===== config.mk =====
export PLATFORM = ihp-sg13g2
export DESIGN_NAME = bus_phase_sequencer_flat
export DESIGN_NICKNAME = d
export VERILOG_FILES = /design/src/rtl/bus_phase_sequencer_pkg.sv /design/src/rtl/bus_phase_sequencer_if.sv /design/src/rtl/bus_phase_sequencer_dwell_counter.sv /design/src/rtl/bus_phase_sequencer.sv /design/src/flat_wrapper.sv
export SDC_FILE = /design/constraint.sdc
export NUM_CORES = 1
export LEC_CHECK = 0
export ABC_AREA = 1
export BUFFER_PORTS_ARGS = -buffer_cell sg13g2_buf_2
export CORE_AREA = 18 18 81 84
export DETAILED_ROUTE_END_ITERATION = 7
export DIE_AREA = 0 0 99 102
export HOLD_SLACK_MARGIN = 0.15
export PLACE_DENSITY = 0.72
export SYNTH_ARGS = -nofsm -noshare
export SYNTH_HDL_FRONTEND = slang
export SYNTH_SLANG_ARGS = --single-unit

===== constraint.sdc =====
create_clock -name CLK -period 1.1 [get_ports CLK]
set_input_delay 0.275 -clock CLK [delete_from_list [all_inputs] [get_ports CLK]]
set_output_delay 0.275 -clock CLK [all_outputs]
set_load 0.005 [all_outputs]

===== src/rtl/bus_phase_sequencer_pkg.sv =====
// Shared types and helpers for the two-phase latch-clock / bus-enable sequencer.
// Optional single-step support is selected with RV523_SINGLE_STEP_EN.
package rv523_seq_pkg;

    typedef enum logic [2:0] {
        IDLE = 3'd0,
        PH1  = 3'd1,
        GAP1 = 3'd2,
        PH2  = 3'd3,
        GAP2 = 3'd4
    } seq_state_t;

    function automatic int dwell_w(input int ph_cycles, input int gap_cycles);
        int longest;
        longest = (ph_cycles > gap_cycles) ? ph_cycles : gap_cycles;
        return $clog2(longest + 1);
    endfunction

    // Driver vectors wider than 32 bits are not supported.
    function automatic logic is_onehot(input logic [31:0] vec);
        return (vec != 32'd0) && ((vec & (vec - 32'd1)) == 32'd0);
    endfunction

endpackage


===== src/rtl/bus_phase_sequencer_if.sv =====
// Bundle of run/select requests and latch-clock / bus-enable outputs of the sequencer.
// RV523_SINGLE_STEP_EN adds the single-step request/acknowledge signals.
interface bus_phase_sequencer_if #(
    parameter int NUM_DRV = 4
);
    logic               RUN;
    logic [NUM_DRV-1:0] DRV_SEL;
    logic               PH1;
    logic               nPH1;
    logic               PH2;
    logic               nPH2;
    logic [NUM_DRV-1:0] BUS_EN;
    logic [NUM_DRV-1:0] nBUS_EN;
    logic               CYCLE_DONE;
    logic               SEL_ERR;
`ifdef RV523_SINGLE_STEP_EN
    logic               STEP_MODE;
    logic               STEP_REQ;
    logic               STEP_ACK;

    modport master (
        input  RUN, DRV_SEL, STEP_MODE, STEP_REQ,
        output PH1, nPH1, PH2, nPH2, BUS_EN, nBUS_EN, CYCLE_DONE, SEL_ERR, STEP_ACK
    );
    modport slave (
        output RUN, DRV_SEL, STEP_MODE, STEP_REQ,
        input  PH1, nPH1, PH2, nPH2, BUS_EN, nBUS_EN, CYCLE_DONE, SEL_ERR, STEP_ACK
    );
`else
    modport master (
        input  RUN, DRV_SEL,
        output PH1, nPH1, PH2, nPH2, BUS_EN, nBUS_EN, CYCLE_DONE, SEL_ERR
    );
    modport slave (
        output RUN, DRV_SEL,
        input  PH1, nPH1, PH2, nPH2, BUS_EN, nBUS_EN, CYCLE_DONE, SEL_ERR
    );
`endif
endinterface


===== src/rtl/bus_phase_sequencer_dwell_counter.sv =====
// Loadable down-counter timing every phase and gap; saturates at zero.
// zero_nxt tells the owner whether the value about to be registered is zero.
module seq_dwell_counter #(
    parameter int W = 2
) (
    input  logic         CLK,
    input  logic         RST,
    input  logic         load,
    input  logic [W-1:0] load_val,
    output logic [W-1:0] cnt,
    output logic         zero,
    output logic         zero_nxt
);
    logic [W-1:0] cnt_r;
    logic [W-1:0] cnt_nxt_s;

    // Next count: load wins, otherwise decrement until zero.
    always_comb begin
        cnt_nxt_s = cnt_r;
        if (load) begin
            cnt_nxt_s = load_val;
        end else if (cnt_r != {W{1'b0}}) begin
            cnt_nxt_s = cnt_r - W'(1);
        end else begin
            cnt_nxt_s = cnt_r;
        end
    end

    // Count register.
    always_ff @(posedge CLK) begin
        if (RST) begin
            cnt_r <= {W{1'b0}};
        end else begin
            cnt_r <= cnt_nxt_s;
        end
    end

    assign cnt      = cnt_r;
    assign zero     = (cnt_r == {W{1'b0}});
    assign zero_nxt = (cnt_nxt_s == {W{1'b0}});

endmodule


===== src/rtl/bus_phase_sequencer.sv =====
// Non-overlapping PH1/PH2 latch-clock and one-hot TINV enable sequencer.
// Define RV523_SINGLE_STEP_EN to add STEP_MODE/STEP_REQ/STEP_ACK single-step control.
module bus_phase_sequencer
    import rv523_seq_pkg::*;
#(
    parameter int PH_CYCLES  = 2,
    parameter int GAP_CYCLES = 1,
    parameter int NUM_DRV    = 4
) (
    input  logic                  CLK,
    input  logic                  RST,
    bus_phase_sequencer_if.master bus
);
    localparam int DW = dwell_w(PH_CYCLES, GAP_CYCLES);
    localparam logic [DW-1:0] PH_LOAD  = DW'(PH_CYCLES - 1);
    localparam logic [DW-1:0] GAP_LOAD = DW'(GAP_CYCLES - 1);

    seq_state_t         state_r;
    seq_state_t         state_nxt_s;
    logic               load_s;
    logic [DW-1:0]      load_val_s;
    logic [DW-1:0]      cnt_s;
    logic               zero_s;
    logic               zero_nxt_s;
    logic [NUM_DRV-1:0] owner_r;
    logic [NUM_DRV-1:0] owner_nxt_s;
    logic [NUM_DRV-1:0] bus_en_nxt_s;
    logic               sample_s;
    logic               sel_ok_s;
    logic               start_s;
    logic               cont_s;
    logic               done_nxt_s;

    seq_dwell_counter #(.W(DW)) u_dwell (
        .CLK      (CLK),
        .RST      (RST),
        .load     (load_s),
        .load_val (load_val_s),
        .cnt      (cnt_s),
        .zero     (zero_s),
        .zero_nxt (zero_nxt_s)
    );

`ifdef RV523_SINGLE_STEP_EN
    logic step_req_d_r;
    logic stepping_r;
    logic stepping_nxt_s;
    logic step_edge_s;

    assign step_edge_s = bus.STEP_REQ & ~step_req_d_r;
    // Step mode only ever starts from IDLE, so edges mid-cycle are simply ignored.
    assign start_s     = bus.STEP_MODE ? step_edge_s : bus.RUN;
    assign cont_s      = bus.STEP_MODE ? 1'b0 : bus.RUN;

    // A stepped cycle is tracked from its launch until GAP2 retires.
    always_comb begin
        stepping_nxt_s = stepping_r;
        if ((state_r == IDLE) && start_s && bus.STEP_MODE) begin
            stepping_nxt_s = 1'b1;
        end else if ((state_r == GAP2) && zero_s) begin
            stepping_nxt_s = 1'b0;
        end else begin
            stepping_nxt_s = stepping_r;
        end
    end
`else
    assign start_s = bus.RUN;
    assign cont_s  = bus.RUN;
`endif

    // Next state and dwell reload on every state entry.
    always_comb begin
        state_nxt_s = state_r;
        load_s      = 1'b0;
        load_val_s  = {DW{1'b0}};
        case (state_r)
            IDLE: begin
                if (start_s) begin
                    state_nxt_s = PH1;
                    load_s      = 1'b1;
                    load_val_s  = PH_LOAD;
                end else begin
                    state_nxt_s = IDLE;
                end
            end
            PH1: begin
                if (zero_s) begin
                    state_nxt_s = GAP1;
                    load_s      = 1'b1;
                    load_val_s  = GAP_LOAD;
                end else begin
                    state_nxt_s = PH1;
                end
            end
            GAP1: begin
                if (zero_s) begin
                    state_nxt_s = PH2;
                    load_s      = 1'b1;
                    load_val_s  = PH_LOAD;
                end else begin
                    state_nxt_s = GAP1;
                end
            end
            PH2: begin
                if (zero_s) begin
                    state_nxt_s = GAP2;
                    load_s      = 1'b1;
                    load_val_s  = GAP_LOAD;
                end else begin
                    state_nxt_s = PH2;
                end
            end
            GAP2: begin
                if (zero_s && cont_s) begin
                    state_nxt_s = PH1;
                    load_s      = 1'b1;
                    load_val_s  = PH_LOAD;
                end else if (zero_s) begin
                    state_nxt_s = IDLE;
                    load_s      = 1'b1;
                    load_val_s  = {DW{1'b0}};
                end else begin
                    state_nxt_s = GAP2;
                end
            end
            default: begin
                state_nxt_s = IDLE;
                load_s      = 1'b1;
                load_val_s  = {DW{1'b0}};
            end
        endcase
    end

    assign sample_s   = (state_r == GAP1) && zero_s;
    assign sel_ok_s   = is_onehot(32'(bus.DRV_SEL));
    assign done_nxt_s = (state_nxt_s == GAP2) && zero_nxt_s;

    // Owner is latched once at the end of GAP1; a bad select parks it at no driver.
    always_comb begin
        owner_nxt_s  = owner_r;
        bus_en_nxt_s = {NUM_DRV{1'b0}};
        if (sample_s && sel_ok_s) begin
            owner_nxt_s = bus.DRV_SEL;
        end else if (sample_s) begin
            owner_nxt_s = {NUM_DRV{1'b0}};
        end else begin
            owner_nxt_s = owner_r;
        end
        if (state_nxt_s == PH2) begin
            bus_en_nxt_s = owner_nxt_s;
        end else begin
            bus_en_nxt_s = {NUM_DRV{1'b0}};
        end
    end

    // FSM state plus all outputs, registered from the next-state decode.
    always_ff @(posedge CLK) begin
        if (RST) begin
            state_r        <= IDLE;
            owner_r        <= {NUM_DRV{1'b0}};
            bus.PH1        <= 1'b0;
            bus.nPH1       <= 1'b1;
            bus.PH2        <= 1'b0;
            bus.nPH2       <= 1'b1;
            bus.BUS_EN     <= {NUM_DRV{1'b0}};
            bus.nBUS_EN    <= {NUM_DRV{1'b1}};
            bus.CYCLE_DONE <= 1'b0;
            bus.SEL_ERR    <= 1'b0;
`ifdef RV523_SINGLE_STEP_EN
            // Capture the live level so a request held through reset is not an edge.
            step_req_d_r   <= bus.STEP_REQ;
            stepping_r     <= 1'b0;
            bus.STEP_ACK   <= 1'b0;
`endif
        end else begin
            state_r        <= state_nxt_s;
            owner_r        <= owner_nxt_s;
            bus.PH1        <= (state_nxt_s == PH1);
            bus.nPH1       <= (state_nxt_s != PH1);
            bus.PH2        <= (state_nxt_s == PH2);
            bus.nPH2       <= (state_nxt_s != PH2);
            bus.BUS_EN     <= bus_en_nxt_s;
            bus.nBUS_EN    <= ~bus_en_nxt_s;
            bus.CYCLE_DONE <= done_nxt_s;
            bus.SEL_ERR    <= sample_s && !sel_ok_s;
`ifdef RV523_SINGLE_STEP_EN
            step_req_d_r   <= bus.STEP_REQ;
            stepping_r     <= stepping_nxt_s;
            bus.STEP_ACK   <= done_nxt_s && stepping_r;
`endif
        end
    end

endmodule


===== src/flat_wrapper.sv =====
// flat-port wrapper written by rule: the top's interface ports become plain ports
module bus_phase_sequencer_flat import rv523_seq_pkg::*;
#(
    parameter int PH_CYCLES  = 2,
    parameter int GAP_CYCLES = 1,
    parameter int NUM_DRV    = 4
)
  (CLK, RST, bus_RUN, bus_DRV_SEL, bus_PH1, bus_nPH1, bus_PH2, bus_nPH2, bus_BUS_EN, bus_nBUS_EN, bus_CYCLE_DONE, bus_SEL_ERR);
  bus_phase_sequencer_if #(.NUM_DRV(NUM_DRV)) bus_i ();
  input  logic CLK;
  input  logic RST;
  input wire logic [$bits(bus_i.RUN)-1:0] bus_RUN;
  input wire logic [$bits(bus_i.DRV_SEL)-1:0] bus_DRV_SEL;
  output wire logic [$bits(bus_i.PH1)-1:0] bus_PH1;
  output wire logic [$bits(bus_i.nPH1)-1:0] bus_nPH1;
  output wire logic [$bits(bus_i.PH2)-1:0] bus_PH2;
  output wire logic [$bits(bus_i.nPH2)-1:0] bus_nPH2;
  output wire logic [$bits(bus_i.BUS_EN)-1:0] bus_BUS_EN;
  output wire logic [$bits(bus_i.nBUS_EN)-1:0] bus_nBUS_EN;
  output wire logic [$bits(bus_i.CYCLE_DONE)-1:0] bus_CYCLE_DONE;
  output wire logic [$bits(bus_i.SEL_ERR)-1:0] bus_SEL_ERR;
  assign bus_i.RUN = bus_RUN;
  assign bus_i.DRV_SEL = bus_DRV_SEL;
  assign bus_PH1 = bus_i.PH1;
  assign bus_nPH1 = bus_i.nPH1;
  assign bus_PH2 = bus_i.PH2;
  assign bus_nPH2 = bus_i.nPH2;
  assign bus_BUS_EN = bus_i.BUS_EN;
  assign bus_nBUS_EN = bus_i.nBUS_EN;
  assign bus_CYCLE_DONE = bus_i.CYCLE_DONE;
  assign bus_SEL_ERR = bus_i.SEL_ERR;
  bus_phase_sequencer #(.PH_CYCLES(PH_CYCLES), .GAP_CYCLES(GAP_CYCLES), .NUM_DRV(NUM_DRV)) u_core (.CLK(CLK), .RST(RST), .bus(bus_i));
endmodule

===== ihp-sg13g2_excerpts/config.mk =====
# Some lines of ihp-sg13g2/config.mk
# A value set with ?= is a default, which the design's own settings replace.
export DONT_USE_CELLS += \
sg13g2_lgcp_1 \
sg13g2_sighold \
sg13g2_slgcp_1 \
sg13g2_dfrbp_2
export MIN_ROUTING_LAYER    ?= Metal2
export MAX_ROUTING_LAYER    ?= Metal5

===== ihp-sg13g2_excerpts/tech.lef =====
# Some lines of ihp-sg13g2/lef/sg13g2_tech.lef
LAYER Metal1
  TYPE ROUTING ;
  DIRECTION HORIZONTAL ;
  PITCH 0.42 ;
  WIDTH 0.16 ;
END Metal1
LAYER Metal2
  TYPE ROUTING ;
  DIRECTION VERTICAL ;
  PITCH 0.48 ;
  WIDTH 0.20 ;
END Metal2
LAYER Metal3
  TYPE ROUTING ;
  DIRECTION HORIZONTAL ;
  PITCH 0.42 ;
  WIDTH 0.20 ;
END Metal3
LAYER Metal4
  TYPE ROUTING ;
  DIRECTION VERTICAL ;
  PITCH 0.48 ;
  WIDTH 0.20 ;
END Metal4
LAYER Metal5
  TYPE ROUTING ;
  DIRECTION HORIZONTAL ;
  PITCH 0.42 ;
  WIDTH 0.20 ;
END Metal5
# Some lines of ihp-sg13g2/lef/sg13g2_stdcell.lef
SITE CoreSite
  CLASS CORE ;
  SIZE 0.48 BY 3.78 ;
END CoreSite

===== ihp-sg13g2_excerpts/setRC.tcl =====
# Some lines of ihp-sg13g2/setRC.tcl
# kohm/um and pF/um, for estimates until the routed wires are extracted.
set_layer_rc -layer Metal2 -resistance 2.53519E-03 -capacitance 1.69121E-04
set_layer_rc -layer Metal3 -resistance 1.54329E-03 -capacitance 1.82832E-04
set_layer_rc -layer Metal4 -resistance 6.31424E-04 -capacitance 1.66454E-04
set_layer_rc -layer Metal5 -resistance 6.84051E-04 -capacitance 8.57431E-05
set_wire_rc -signal -resistance 2.07259E-03 -capacitance 1.73072E-04
set_wire_rc -clock -resistance 2.48603E-03 -capacitance 1.44812E-04

===== ihp-sg13g2_excerpts/cells.lib =====
/* Parts of the Liberty data used for synthesis and timing (excerpt, values as in the source). It
   holds, for a selection of cell families, the type with the most instances after synthesis (run
   1). It also covers part of the worst setup path after synthesis (run 1). Delay tables are given
   for some arcs of that path, cut to the rows and columns near its slews and loads. The other
   tables are samples, cut to their first index points. Everything else is left out. */
/* ihp-sg13g2/lib/sg13g2_stdcell_typ_1p20V_25C.lib */
library (sg13g2_stdcell_typ_1p20V_25C) {
  delay_model : table_lookup;
  capacitive_load_unit (1,pf);
  leakage_power_unit : "1pW";
  time_unit : "1ns";
  voltage_unit : "1V";
  nom_temperature : 25;
  nom_voltage : 1.2;
  operating_conditions (sg13g2_stdcell_typ_1p20V_25C) {
    process : 1;
    temperature : 25;
    voltage : 1.2;
  }
  lu_table_template (TIMING_DELAY_7x7ds1) {
    variable_1 : input_net_transition;
    variable_2 : total_output_net_capacitance;
  }
  power_lut_template (passive_POWER_7x1ds1) {
    variable_1 : input_transition_time;
  }
  cell (sg13g2_dfrbpq_1) {
    area : 48.9888;
    cell_leakage_power : 510.516;
    pin (Q) {
      direction : "output";
      function : "IQ";
    }
    pin (CLK) {
      direction : "input";
      capacitance : 0.00276968;
      rise_capacitance : 0.00296935;
      fall_capacitance : 0.00253673;
      internal_power () {
        rise_power (passive_POWER_7x1ds1) {
          index_1 ("0.0186, 0.0966");
          values ( \
            "0.0110468, 0.0106605" \
          );
        }
      }
    }
    pin (D) {
      direction : "input";
      capacitance : 0.00141962;
      rise_capacitance : 0.00140953;
      fall_capacitance : 0.00142972;
    }
    pin (RESET_B) {
      direction : "input";
      capacitance : 0.00508666;
      rise_capacitance : 0.00509659;
      fall_capacitance : 0.00507838;
    }
    ff (IQ,IQN) {
      clear : "RESET_B'";
      clocked_on : "CLK";
      next_state : "D";
    }
  }
  cell (sg13g2_inv_1) {
    area : 5.4432;
    pin (Y) {
      direction : "output";
      function : "!(A)";
      timing () {
        related_pin : "A";
        timing_sense : negative_unate;
        timing_type : combinational;
        cell_fall (TIMING_DELAY_7x7ds1) {
          index_1 ("0.0186, 0.0966, 0.174");
          index_2 ("0.001, 0.0234");
          values ( \
            "0.0198838, 0.0721482", \
            "0.0396842, 0.11785", \
            "0.0504068, 0.151895" \
          );
        }
      }
    }
    pin (A) {
      direction : "input";
      capacitance : 0.00286745;
      rise_capacitance : 0.0029192;
      fall_capacitance : 0.00281571;
    }
  }
  cell (sg13g2_inv_2) {
    area : 7.2576;
    pin (Y) {
      direction : "output";
      function : "!(A)";
      timing () {
        related_pin : "A";
        timing_sense : negative_unate;
        timing_type : combinational;
        cell_rise (TIMING_DELAY_7x7ds1) {
          index_1 ("0.0186, 0.0966");
          index_2 ("0.001, 0.0468");
          values ( \
            "0.0178818, 0.0843021", \
            "0.0336635, 0.126716" \
          );
        }
      }
    }
    pin (A) {
      direction : "input";
      capacitance : 0.00567488;
      rise_capacitance : 0.0057764;
      fall_capacitance : 0.00557335;
    }
  }
  cell (sg13g2_nand2_1) {
    area : 7.2576;
    cell_leakage_power : 81.2456;
    pin (Y) {
      direction : "output";
      function : "!(A*B)";
      timing () {
        related_pin : "B";
        timing_sense : negative_unate;
        timing_type : combinational;
        cell_fall (TIMING_DELAY_7x7ds1) {
          index_1 ("0.0966, 0.174, 0.3294");
          index_2 ("0.001, 0.0234");
          values ( \
            "0.0596944, 0.16506", \
            "0.0739712, 0.196359", \
            "0.0923331, 0.247586" \
          );
        }
      }
    }
    pin (A) {
      direction : "input";
      capacitance : 0.00288593;
      rise_capacitance : 0.00292764;
      fall_capacitance : 0.00284422;
    }
    pin (B) {
      direction : "input";
      capacitance : 0.00297812;
      rise_capacitance : 0.00309603;
      fall_capacitance : 0.0028602;
    }
  }
  cell (sg13g2_nor2_1) {
    area : 7.2576;
    cell_leakage_power : 82.9235;
    pin (Y) {
      direction : "output";
      function : "!(A+B)";
      timing () {
        related_pin : "A";
        timing_sense : negative_unate;
        timing_type : combinational;
        cell_rise (TIMING_DELAY_7x7ds1) {
          index_1 ("0.0186, 0.0966");
          index_2 ("0.001, 0.0234");
          values ( \
            "0.0419479, 0.172917", \
            "0.0656106, 0.20404" \
          );
        }
      }
    }
    pin (A) {
      direction : "input";
      capacitance : 0.00304068;
      rise_capacitance : 0.00301218;
      fall_capacitance : 0.00306918;
    }
    pin (B) {
      direction : "input";
      capacitance : 0.00291906;
      rise_capacitance : 0.00299277;
      fall_capacitance : 0.00284534;
    }
  }
  cell (sg13g2_nor2_2) {
    area : 10.8864;
    pin (Y) {
      direction : "output";
      function : "!(A+B)";
      timing () {
        related_pin : "B";
        timing_sense : negative_unate;
        timing_type : combinational;
        cell_fall (TIMING_DELAY_7x7ds1) {
          index_1 ("0.0186, 0.0966");
          index_2 ("0.001, 0.0234");
          values ( \
            "0.0197571, 0.0476104", \
            "0.0386333, 0.0870498" \
          );
        }
      }
    }
    pin (A) {
      direction : "input";
      capacitance : 0.00580332;
      rise_capacitance : 0.0057576;
      fall_capacitance : 0.00584904;
    }
    pin (B) {
      direction : "input";
      capacitance : 0.00560432;
      rise_capacitance : 0.00575112;
      fall_capacitance : 0.00545751;
    }
  }
}

; ---- After elaboration in Yosys (flattened, before gate mapping)
; Cells that the tools add are included.
[totals]
register_bits = 23
output_inout_bits = 14
wordCells = 58
[classes]
n_addsub = 2
eq_ne = 9
mux = 20
n_bitwise = 2
n_reduce_logical = 14
[op_table]
columns = cell, count
row1 = $and A4 B32 Y32, 1
row2 = $logic_not A32 Y1, 1
row3 = $pmux W3 S5, 1
row4 = $mux W4, 3
row5 = $eq A3 B2 Y1 const B, 3
row6 = $mux W3, 3
row7 = $mux W1, 8
row8 = $eq A3 B1 Y1 const B, 2
row9 = $eq A3 B3 Y1 const B, 2
row10 = $logic_and A1 B1 Y1, 6
row11 = $mux W2, 3
row12 = $pmux W2 S3, 1
row13 = $sub A4 B1 Y5 const B, 1
row14 = $logic_not A2 Y1, 2
row15 = $not A4 Y4, 1
row16 = $reduce_bool A4 Y1, 1
row17 = $logic_not A3 Y1, 1
row18 = $ne A3 B1 Y1 const B, 1
row19 = $ne A3 B2 Y1 const B, 1
row20 = $pmux W1 S3, 1
row21 = $reduce_or A3 Y1, 1
row22 = $reduce_bool A2 Y1, 1
row23 = $sub A2 B1 Y2 const B, 1
row24 = $logic_not A1 Y1, 1

; ---- Logic depth before layout (Yosys ltp)
; Gate-level depths: netlist (run 1).
[logic_depth]
word_depth = 8
mapped_depth = 9

; ---- Cells and area by module
; Synthesis (run 1) repeated with hierarchy kept, for this count alone.
[unflattened]
cells_unflattened = 115
hier_area_um2 = 1879.6
[modules_own_cells]
columns = module, instances, cells_per_inst, area_per_inst_um2
row1 = bus_phase_sequencer, 1, 96, 1638.3
row2 = seq_dwell_counter, 1, 19, 241.3

; ---- Worst setup path after synthesis (run 1)
; No wires, ideal clock.
[synth_timing]
path_type = input to register
startpoint = input bus_RUN
endpoint = register, netlist name u_core.bus.BUS_EN[0]
setup_ps = 121
t_arrival_ps = 722
required_time_ps = 979
slack_ps = 257
cell_stages = 8
path_cell_list = inv_1 nor3_1 nand2_1 nand2_2 nor2_2 inv_2 nand2_2 nor2_1
[synth_between]
elab_chain_len = 5
[synth_lines]
columns = element, line
row1 = from (decl), flat_wrapper.sv:12  ; input wire logic [$bits(bus_i.RUN)-1:0] bus_RUN;
row2 = $logic_and A1 B1 Y1, bus_phase_sequencer.sv:114  ; if (zero_s && cont_s) begin
row3 = $mux W3, bus_phase_sequencer.sv:114
row4 = $pmux W3 S5 *, bus_phase_sequencer.sv:76  ; case (state_r)
row5 = $eq A3 B2 Y1 *, bus_phase_sequencer.sv:149  ; if (state_nxt_s == PH2) begin
row6 = $mux W4 *, bus_phase_sequencer.sv:149
; Every way passes the cells marked *; elsewhere a longest branch is shown, timed or not.
; A chain may end at the register's enable or synchronous reset.

; ---- Worst setup path after layout (run 1)
[layout_timing]
startpoint = register u_core.state_r[1]
endpoint = register, netlist name u_core.bus.BUS_EN[0]
[layout_between]
elab_chain_len = 5
[layout_lines]
columns = element, line
row1 = from (decl), bus_phase_sequencer.sv:18  ; seq_state_t state_r;
row2 = from (signal assigned), bus_phase_sequencer.sv:176  ; state_r <= state_nxt_s;
row3 = "parallel branches: the longest is 4 deep, another holds $pmux W3 S5", n/a
row4 = $mux W4 *, bus_phase_sequencer.sv:149
; Mark *: on every way between the ends.

; ---- Use of the excerpt's cells after synthesis (run 1)
[synth_cells_by_type]
columns = lib_cell, count, total_area_um2
row1 = dfrbpq_1, 23, 1126.7
row2 = nand2_1, 19, 137.9
row3 = nor2_1, 15, 108.9
row4 = inv_1, 14, 76.2
row5 = nor2_2, 5, 54.4
row6 = inv_2, 2, 14.5
row7 = types not in the excerpt (12), 34, 333.8
row8 = total, 112, 1852.5

; ---- Worst setup path after synthesis (run 1), arc by arc
; No wires, ideal clock.
[synth_launch]
path_type = input to register
input_arrival_ns = 0.2750
[synth_arcs]
columns = lib_cell, arc, edges, input_transition_ns, output_load_pF, arc_delay_ns
row1 = inv_1, A -> Y, rise -> fall, 0.0000, 0.0028, 0.0189
row2 = nor3_1, C -> Y, fall -> rise, 0.0121, 0.0061, 0.0984
row3 = nand2_1, B -> Y, rise -> fall, 0.1165, 0.0055, 0.0854
row4 = nand2_2, A -> Y, fall -> rise, 0.0577, 0.0087, 0.0429
row5 = nor2_2, B -> Y, rise -> fall, 0.0351, 0.0169, 0.0466
row6 = inv_2, A -> Y, fall -> rise, 0.0558, 0.0060, 0.0340
row7 = nand2_2, B -> Y, rise -> fall, 0.0267, 0.0137, 0.0640
row8 = nor2_1, A -> Y, fall -> rise, 0.0590, 0.0014, 0.0567
[synth_path_end]
t_arrival_ns = 0.7219
required_time_ns = 0.9792
slack_ns = 0.2573

==> results of run 1 <==
worst max-delay path, stage by stage, from the launching register on:
cell      delay, ps
dfrbpq_2        210
inv_2            40
nor2_1           80
nand3_1         140
buf_2           150
nor4_1          120
nor2b_1          80
nor2_1           70
power by group:
group	switching (mW)	total, mW	internal [mW]
Sequential	0.0123	1.15	1.14
Combinational	0.0956	0.147	0.0513
Clock	0.158	0.251	0.0934
Total	0.266	1.55	1.29
registers in the layout (all words and copies together) (netlist names):
name                   count
u_core.bus.BUS_EN          4
u_core.bus.nBUS_EN         4
u_core.owner_r             4
u_core.state_r             3
u_core.u_dwell.cnt         2
u_core.bus.CYCLE_DONE      1
u_core.bus.PH1             1
u_core.bus.PH2             1
u_core.bus.SEL_ERR         1
u_core.bus.nPH1            1
u_core.bus.nPH2            1
final timing paths:
check,from,endpoint
max,u_core.state_r[1],u_core.bus.BUS_EN[0]
min reg2reg,u_core.u_dwell.cnt[0],u_core.u_dwell.cnt[1]
max reg2reg,u_core.state_r[1],u_core.bus.BUS_EN[0]
min,RST,u_core.u_dwell.cnt[1]
per-stage QoR:
stage          cell area (µm²)  TNS, ps  hold slack (ps)  util, %  setup slack [ps]
2_1_floorplan             2010        0              289        -               257
3_3_place_gp              2190        0              307     54.7               109
3_5_place_dp              2190        0              311     54.7              72.8
4_1_cts                   2240        0              252     55.9              57.2
5_1_grt                   2280     -150              243     56.8             -49.5
6_report                  2280        0              254     56.8              65.4
cells by family after synthesis:
group,share of synthesized area [%]
AO/OA/AOI/OAI,3.52
buffers and inverters,6.17
flip-flops,60.8
other,0.392
AND/OR/NAND/NOR,29.1
area by class of cell:
| class | instances | area [µm²] |
|---|---|---|
| fill | 221 | 1730 |
| sequential | 23 | 1130 |
| clock buffer | 5 | 45.4 |
| tie | 23 | 167 |
| inverter | 16 | 90.7 |
| timing repair buffer | 26 | 227 |
| multi-input combinational | 70 | 615 |
| clock inverter | 1 | 5.44 |
layer usage:
layer	share of wire (%)	wire length [µm]	global-route usage [%]	vias to the layer above
Metal4	5.7	170	0	0
Metal1	-	-	-	456
Metal5	0	0	0	-
Metal2	56	1670	11.6	356
Metal3	38	1130	6.39	33
cells in the final DEF (no fill, tap or decap):
cell      Yosys  final
buf_2         1     26
tiehi         1     23
dfrbpq_1     23     22
nand2_1      19     19
inv_1        14     15
nor2_1       15     15
nor2_2        5      5
nand3_1       5      5
nor2b_1       5      5
nand4_1       5      5
buf_1         0      5
a21oi_1       4      4
nor3_1        3      3
nor4_1        4      3
inv_2         2      2
o21ai_1       2      2
nand2_2       2      2
nor4_2        0      1
a22oi_1       1      1
dfrbpq_2      0      1
timing repair:
action                                  in CTS  in global routing
endpoints found under the hold margin        0                  0
setup buffers                                0                  3
resized for setup                            0                  3
endpoints found under the setup margin       0                  8
==> results.yml, run 1 <==
floorplanning:
  coreArea_um2: 4010
  taps: 0
  die_x_um: 99
  io_pins: 21
  die_height_um: 102
  die-area_um2: 10100
  start_util_pct: 46.2
  num_rows: 17
place:
  io_buffers: 20
  gp_congestion: 0.462
  dp.cells: 155
  dp_hpwl_um: 2300
power_and_ir_drop:
  ir_drop_mv: 3.78
  power_density_nw_per_um2: 681
  fin_total_pwr_mw: 1.55
  leakagePower_nw: 116
sta:
  slew_headroom_pct: 93.7
  fin_crit_ps: 1030
  max_freq_ghz: 0.967
  drv_fanout: 0
  fin_worst_skew_ps: 7.06
  setup_viol: 0
  fin_crit_sh_pct: 94.1
  hold_viol_final: 0
  worstMarginPinSlew_ps: 158
  final_max_slew_viol_count: 0
grt:
  grt_pass1_wl_um: 4740
  grtUsageTotal_pct: 4.36
  overflow: 0
  grt_start_max_net_pins: 9
  grt_pass1_vias: 840
  antenna_found_initial: 0
detailed_routing:
  antenna_left: 0
  wl_per_cell_um: 18.1
  first_pass_iters: 4
  vias: 845
  post-route-drc-count: 0
  finalWirelength_um: 2970
  drt_first_iter_violations: 32
  viasPerCell: 5.15
cts:
  clk_pin_slew_ps: 60
  root_buffer: "buf_2"
  clock_path_buffers: 2
  htree_levels: 2
  cts_made_buffers: 5
  postCtsHoldBufs: 0
  cts.sinks: 23
  cts_tree: "done"
  worstSkewPairLatency_ps: 200
min_path:
  whs_path_depth: 2
  hp-class: "input pin to flip-flop"
yosys:
  synthCells: 112
  yosysTopAreaCell: "dfrbpq_1"
  yosysTopAreaCellShare_pct: 60.8
  synth_area_leaders: "dfrbpq_1 61%, nand2_1 7.4%, nor2_1 5.9%"
  synth_commonest_cells: "23 x dfrbpq_1, 19 x nand2_1, 15 x nor2_1, 14 x inv_1"
  synth.most_common_cell: "dfrbpq_1"
  avgSynthCellArea_um2: 16.5
  yosys_most_used_dff: "dfrbpq_1"
  ys_seq_area_share_pct: 60.8
  ys_ff_latch: 23
  ys_types: 18
  netlist_area_um2: 1850
  yosysWarnings: 1
status:
  outcome: "finished, final reports clean"
cells_and_area:
  layout-drive-gt1-share_pct: 22.6
  area_delta_synth_final_pct: 23.0
  final_cells: 164
  insertedDiodeCount: 0
  final_nets: 172
worst_setup_path:
  reg2reg_depth: 7
  critPathMaxFanout: 8
  critPathKind: "flip-flop to flip-flop"
  cp-start-kind: "flip-flop"
  r2r_slack_ps: 70
  crit_required_ps: 1170
  critPathCaptureType: "flip-flop"
  crit_arrival_ps: 1100
flow_run:
  maxCapViolCount: 0
Note: power is estimated with default switching activity, not from simulation.
==> inputs of run 2 (changes only) <==
--- a/config.mk
+++ b/config.mk
@@ -8,6 +8,7 @@
 export ABC_AREA = 1
 export BUFFER_PORTS_ARGS = -buffer_cell sg13g2_buf_2
 export CORE_AREA = 18 18 81 84
+export CTS_BUF_LIST = sg13g2_buf_4 sg13g2_buf_8
 export DETAILED_ROUTE_END_ITERATION = 7
 export DIE_AREA = 0 0 99 102
 export HOLD_SLACK_MARGIN = 0.15
==> results.yml, run 2 (synthesis results as in run 1) <==
worst_setup_path:
  critPathCaptureType: "flip-flop"
  critPathMaxFanout: 8
  reg2reg_depth: 7
  crit_arrival_ps: 1110
  cp-start-kind: "flip-flop"
  critPathKind: "flip-flop to flip-flop"
  crit_required_ps: 1160
flow_run:
  maxCapViolCount: 0
place:
  gp_congestion: 0.462
  io_buffers: 20
  placed_cell_area_um2: 2190
  dp_hpwl_um: 2300
  dp.cells: 155
power_and_ir_drop:
  netSwitchingPower_mw: 0.271
  clockPowerShare_pct: 20.4
  pwr-share-comb_pct: 8.8
  ir_drop_mv: 4.16
  power_density_nw_per_um2: 713
  p_int_mw: 1.37
  share_seq_of_total_power_pct: 70.8
  leakagePower_nw: 116
  sw_frac_of_total_pct: 16.6
sta:
  worstMarginPinSlew_ps: 147
  hold_viol_final: 0
  fin_crit_sh_pct: 94.9
  drv_fanout: 0
  fin_worst_skew_ps: 3.29
  setup_viol: 0
  max_freq_ghz: 0.958
  final_max_slew_viol_count: 0
  fin_crit_ps: 1040
  slew_headroom_pct: 94.1
cells_and_area:
  insertedDiodeCount: 0
  layout-drive-gt1-share_pct: 22.1
  area_delta_synth_final_pct: 24.0
  fin_area_um2: 2300
  final_cells: 163
  final_nets: 171
  multi_input_comb_area_um2: 615
  fillers: 217
  final_cell_mix: "23 x dfrbpq_1, 23 x tiehi, 21 x buf_2, 19 x nand2_1"
  top_regs: "u_core.bus.BUS_EN (4), u_core.bus.nBUS_EN (4), u_core.owner_r (4)"
  regArea_um2: 1130
status:
  outcome: "finished, final reports clean"
grt:
  grt_start_max_net_pins: 9
  metal4_usage_pct: 0
  antenna_found_initial: 0
  grt_pass1_vias: 847
  busiest_layer: "Metal2"
  gr-usage-metal3_pct: 6.50
  metal2_usage_pct: 11.3
  overflow: 0
  grtUsageTotal_pct: 4.33
  grt_pass1_wl_um: 4700
floorplanning:
  die_x_um: 99
  taps: 0
  start_util_pct: 46.2
  num_rows: 17
  die-area_um2: 10100
  coreArea_um2: 4010
  io_pins: 21
  die_height_um: 102
detailed_routing:
  first_pass_iters: 4
  viasPerCell: 5.04
  finalWirelength_um: 2890
  wl_per_cell_um: 17.7
  drt_first_iter_violations: 39
  antenna_left: 0
  post-route-drc-count: 0
  vias: 821
cts:
  cts_made_buffers: 5
  root_buffer: "buf_4"
  worstSkewPairLatency_ps: 190
  clk_pin_slew_ps: 40
  clock_path_buffers: 2
  cts_tree: "done"
  htree_levels: 2
  cts.sinks: 23
min_path:
  whs_path_depth: 2
  hp-class: "input pin to flip-flop"
-- run 2: cell types whose count changed in the layout (fill, tap and decap cells not counted), sizes merged --
| cell | delta |
|---|---|
| buf | -1 |
-- run 2: worst max-delay path, cell delays in order (launching register included) --
cell      delay [ps]
dfrbpq_1         210
inv_2             40
nor2_1            80
nand3_1          150
buf_2            150
nor4_1           120
nor2b_1           80
nor2_1            70
-- run 2: final cells by class --
cell class	count	share of cell area, %
tie	23	7.27
inverter	16	3.95
timing repair buffer	25	9.56
multi-input combinational	70	26.8
sequential	23	49.1
clock buffer	5	3.16
clock inverter	1	0.237
-- run 2: worst paths after layout --
kind,to,startpoint,slack [ps]
worst max-delay path,u_core.bus.BUS_EN[0],u_core.state_r[1],60
worst min-delay path,u_core.u_dwell.cnt[1],RST,260
worst max register to register,u_core.bus.BUS_EN[0],u_core.state_r[1],60
worst min register to register,u_core.u_dwell.cnt[1],u_core.u_dwell.cnt[0],320
-- run 2: power by group through the flow --
| stage | sequential, mW | combinational [mW] | clock (mW) |
|---|---|---|---|
| after floorplan | 1.17 | 0.0913 | 0 |
| after global placement | 1.17 | 0.132 | 0 |
| after detailed placement | 1.17 | 0.135 | 0 |
| after CTS | 1.16 | 0.135 | 0.348 |
| after global routing | 1.16 | 0.164 | 0.386 |
| final | 1.16 | 0.144 | 0.335 |
-- run 2: metrics by stage --
stage / power [mW] / worst slack [ps] / hold slack (ps) / util, % / setup TNS, ps
floorplan: 1.26 / 257 / 289 / - / 0
global placement: 1.30 / 109 / 307 / 54.7 / 0
detailed placement: 1.31 / 72.8 / 311 / 54.7 / 0
CTS: 1.64 / 67.4 / 266 / 56.6 / 0
global route: 1.71 / -42.8 / 265 / 57.3 / -112
finish: 1.64 / 56.6 / 265 / 57.3 / 0
-- run 2: repair_timing --
action                     in CTS  in global routing
gates resized for setup         0                  2
setup endpoints to repair       0                  6
hold endpoints to repair        0                  0
setup buffers                   0                  2
hold buffers                    0                  0
-- run 2: per-layer routing --
| metal | wire length, µm | share of wire [%] | vias up |
|---|---|---|---|
| Metal3 | 1120 | 39 | 17 |
| Metal4 | 59 | 2.0 | 0 |
| Metal2 | 1710 | 59 | 348 |
| Metal5 | 0 | 0 | - |
| Metal1 | - | - | 456 |
==> inputs of run 3 (changes only) <==
--- a/config.mk
+++ b/config.mk
@@ -12,7 +12,7 @@
 export DETAILED_ROUTE_END_ITERATION = 7
 export DIE_AREA = 0 0 99 102
 export HOLD_SLACK_MARGIN = 0.15
-export PLACE_DENSITY = 0.72
+export PLACE_DENSITY_LB_ADDON = 0.1
 export SYNTH_ARGS = -nofsm -noshare
 export SYNTH_HDL_FRONTEND = slang
 export SYNTH_SLANG_ARGS = --single-unit
==> results.yml, run 3 (synthesis results as in run 1) <==
detailed_routing:
  first_pass_iters: 4
  wl_per_cell_um: 16.9
  finalWirelength_um: 2770
  wl_metal2_um: 1560
  metal4_length_um: 34
  antenna_left: 0
  post-route-drc-count: 0
  drt_first_iter_violations: 55
  vias: 820
  route.top_layer_used: "Metal4"
  metal3_length_um: 1180
  viasPerCell: 5.00
place:
  pre_cts_slack_ps: 73.8
  gp_congestion: 0.468
  dp_hpwl_um: 2230
  io_buffers: 20
sta:
  fin_crit_sh_pct: 90.4
  setup_viol: 0
  final_max_slew_viol_count: 0
  drv_fanout: 0
  fin_worst_skew_ps: 1.42
  whs_ps: 222
  max_freq_ghz: 1.01
  fin_crit_ps: 994
  hold_viol_final: 0
  setup_slack_ps: 106
  slew_headroom_pct: 93.5
  worstMarginPinSlew_ps: 164
  fin_setup_tns_ps: 0
grt:
  grt_pass1_wl_um: 4360
  overflow: 0
  grt_start_max_net_pins: 9
  antenna_found_initial: 0
  grt_pass1_vias: 769
  grtUsageTotal_pct: 4.10
power_and_ir_drop:
  pwr-share-comb_pct: 9.0
  leakagePower_nw: 116
  p_int_mw: 1.37
  netSwitchingPower_mw: 0.269
  share_seq_of_total_power_pct: 70.8
  power_density_nw_per_um2: 710
  ir_drop_mv: 10.0
  sw_frac_of_total_pct: 16.4
  fin_total_pwr_mw: 1.64
  clockPowerShare_pct: 20.3
worst_setup_path:
  crit_chain: "nor2_2 > buf_1 > nand2_1 > nand2_1 > nand3_1 > nor2_2 > nand2_2 > nor2_1"
  critPathKind: "flip-flop to flip-flop"
  crit_arrival_ps: 1060
  critPathMaxFanout: 5
  critPathBufInv: 1
  cpLargestDelayFamily: "simple AND/OR/NAND/NOR gates"
  crit_required_ps: 1170
  cp-start-kind: "flip-flop"
  crit_slowest_cell: "dfrbpq_1"
  critPathCaptureType: "flip-flop"
  max_stage_delay_ps: 200
floorplanning:
  start_util_pct: 46.2
  die-area_um2: 10100
  die_x_um: 99
  num_rows: 17
  coreArea_um2: 4010
  taps: 0
  io_pins: 21
  die_height_um: 102
cells_and_area:
  area_delta_synth_final_pct: 24.4
  post-route-util_pct: 57.5
  top_regs: "u_core.bus.BUS_EN (4), u_core.bus.nBUS_EN (4), u_core.owner_r (4)"
  final_cell_mix: "23 x dfrbpq_1, 23 x tiehi, 21 x buf_2, 19 x nand2_1"
  insertedDiodeCount: 0
  final_nets: 172
  layout-drive-gt1-share_pct: 22.0
status:
  outcome: "finished, final reports clean"
flow_run:
  maxCapViolCount: 0
cts:
  worstSkewPairLatency_ps: 190
  clock_path_buffers: 2
  cts_tree: "done"
  root_buffer: "buf_4"
  cts.sinks: 23
  clk_pin_slew_ps: 40
  htree_levels: 2
  cts_made_buffers: 5
  postCtsHoldBufs: 0
min_path:
  hp-class: "input pin to flip-flop"
run 3: worst reg2reg max path: cells and delay by family, from the launching register on:
family                 cells  stage delay, ps
buffers and inverters      1             120
DFF                        1             200
and+or+nand+nor            7             560
run 3: area by class of cell:
cell class / instances / area (µm²)
Tie cell: 23 / 167
Clock inverter: 1 / 5.44
Sequential cell: 23 / 1130
Inverter: 16 / 90.7
Timing Repair Buffer: 26 / 227
Multi-Input combinational cell: 70 / 615
Clock buffer: 5 / 72.6
Fill cell: 225 / 1710
run 3: through the flow:
stage	cells	cell area, µm²
global placement	156	2200
detailed placement	156	2200
global route	164	2300
finish	164	2300
CTS	162	2280
floorplan	134	2010
run 3: power groups by stage:
stage	Sequential [mW]	Clock (mW)	Combinational (mW)
after CTS	1.16	0.343	0.139
after global placement	1.17	0	0.136
after detailed placement	1.17	0	0.138
after global routing	1.16	0.383	0.168
after floorplan	1.17	0	0.0913
final	1.16	0.332	0.147
run 3: final timing paths:
kind,from,end,slack (ps),depth (start not counted)
hold / removal,RST,u_core.u_dwell.cnt[1],220,2
setup reg to reg,u_core.u_dwell.cnt[1],u_core.bus.BUS_EN[2],110,8
hold reg to reg,u_core.u_dwell.cnt[0],u_core.u_dwell.cnt[1],320,2
setup / recovery,u_core.u_dwell.cnt[1],u_core.bus.BUS_EN[2],110,8
run 3: repair_timing:
item | in CTS | in global routing
setup endpoints to repair | 0 | 5
setup buffers | 0 | 2
hold endpoints to repair | 0 | 0
resized for setup | 0 | 1
run 3: per-layer routing:
metal / up-vias / global-route usage (%)
Metal4: 0 / 0
Metal2: 349 / 10.3
Metal3: 12 / 6.47
Metal1: 459 / -
Metal5: - / 0
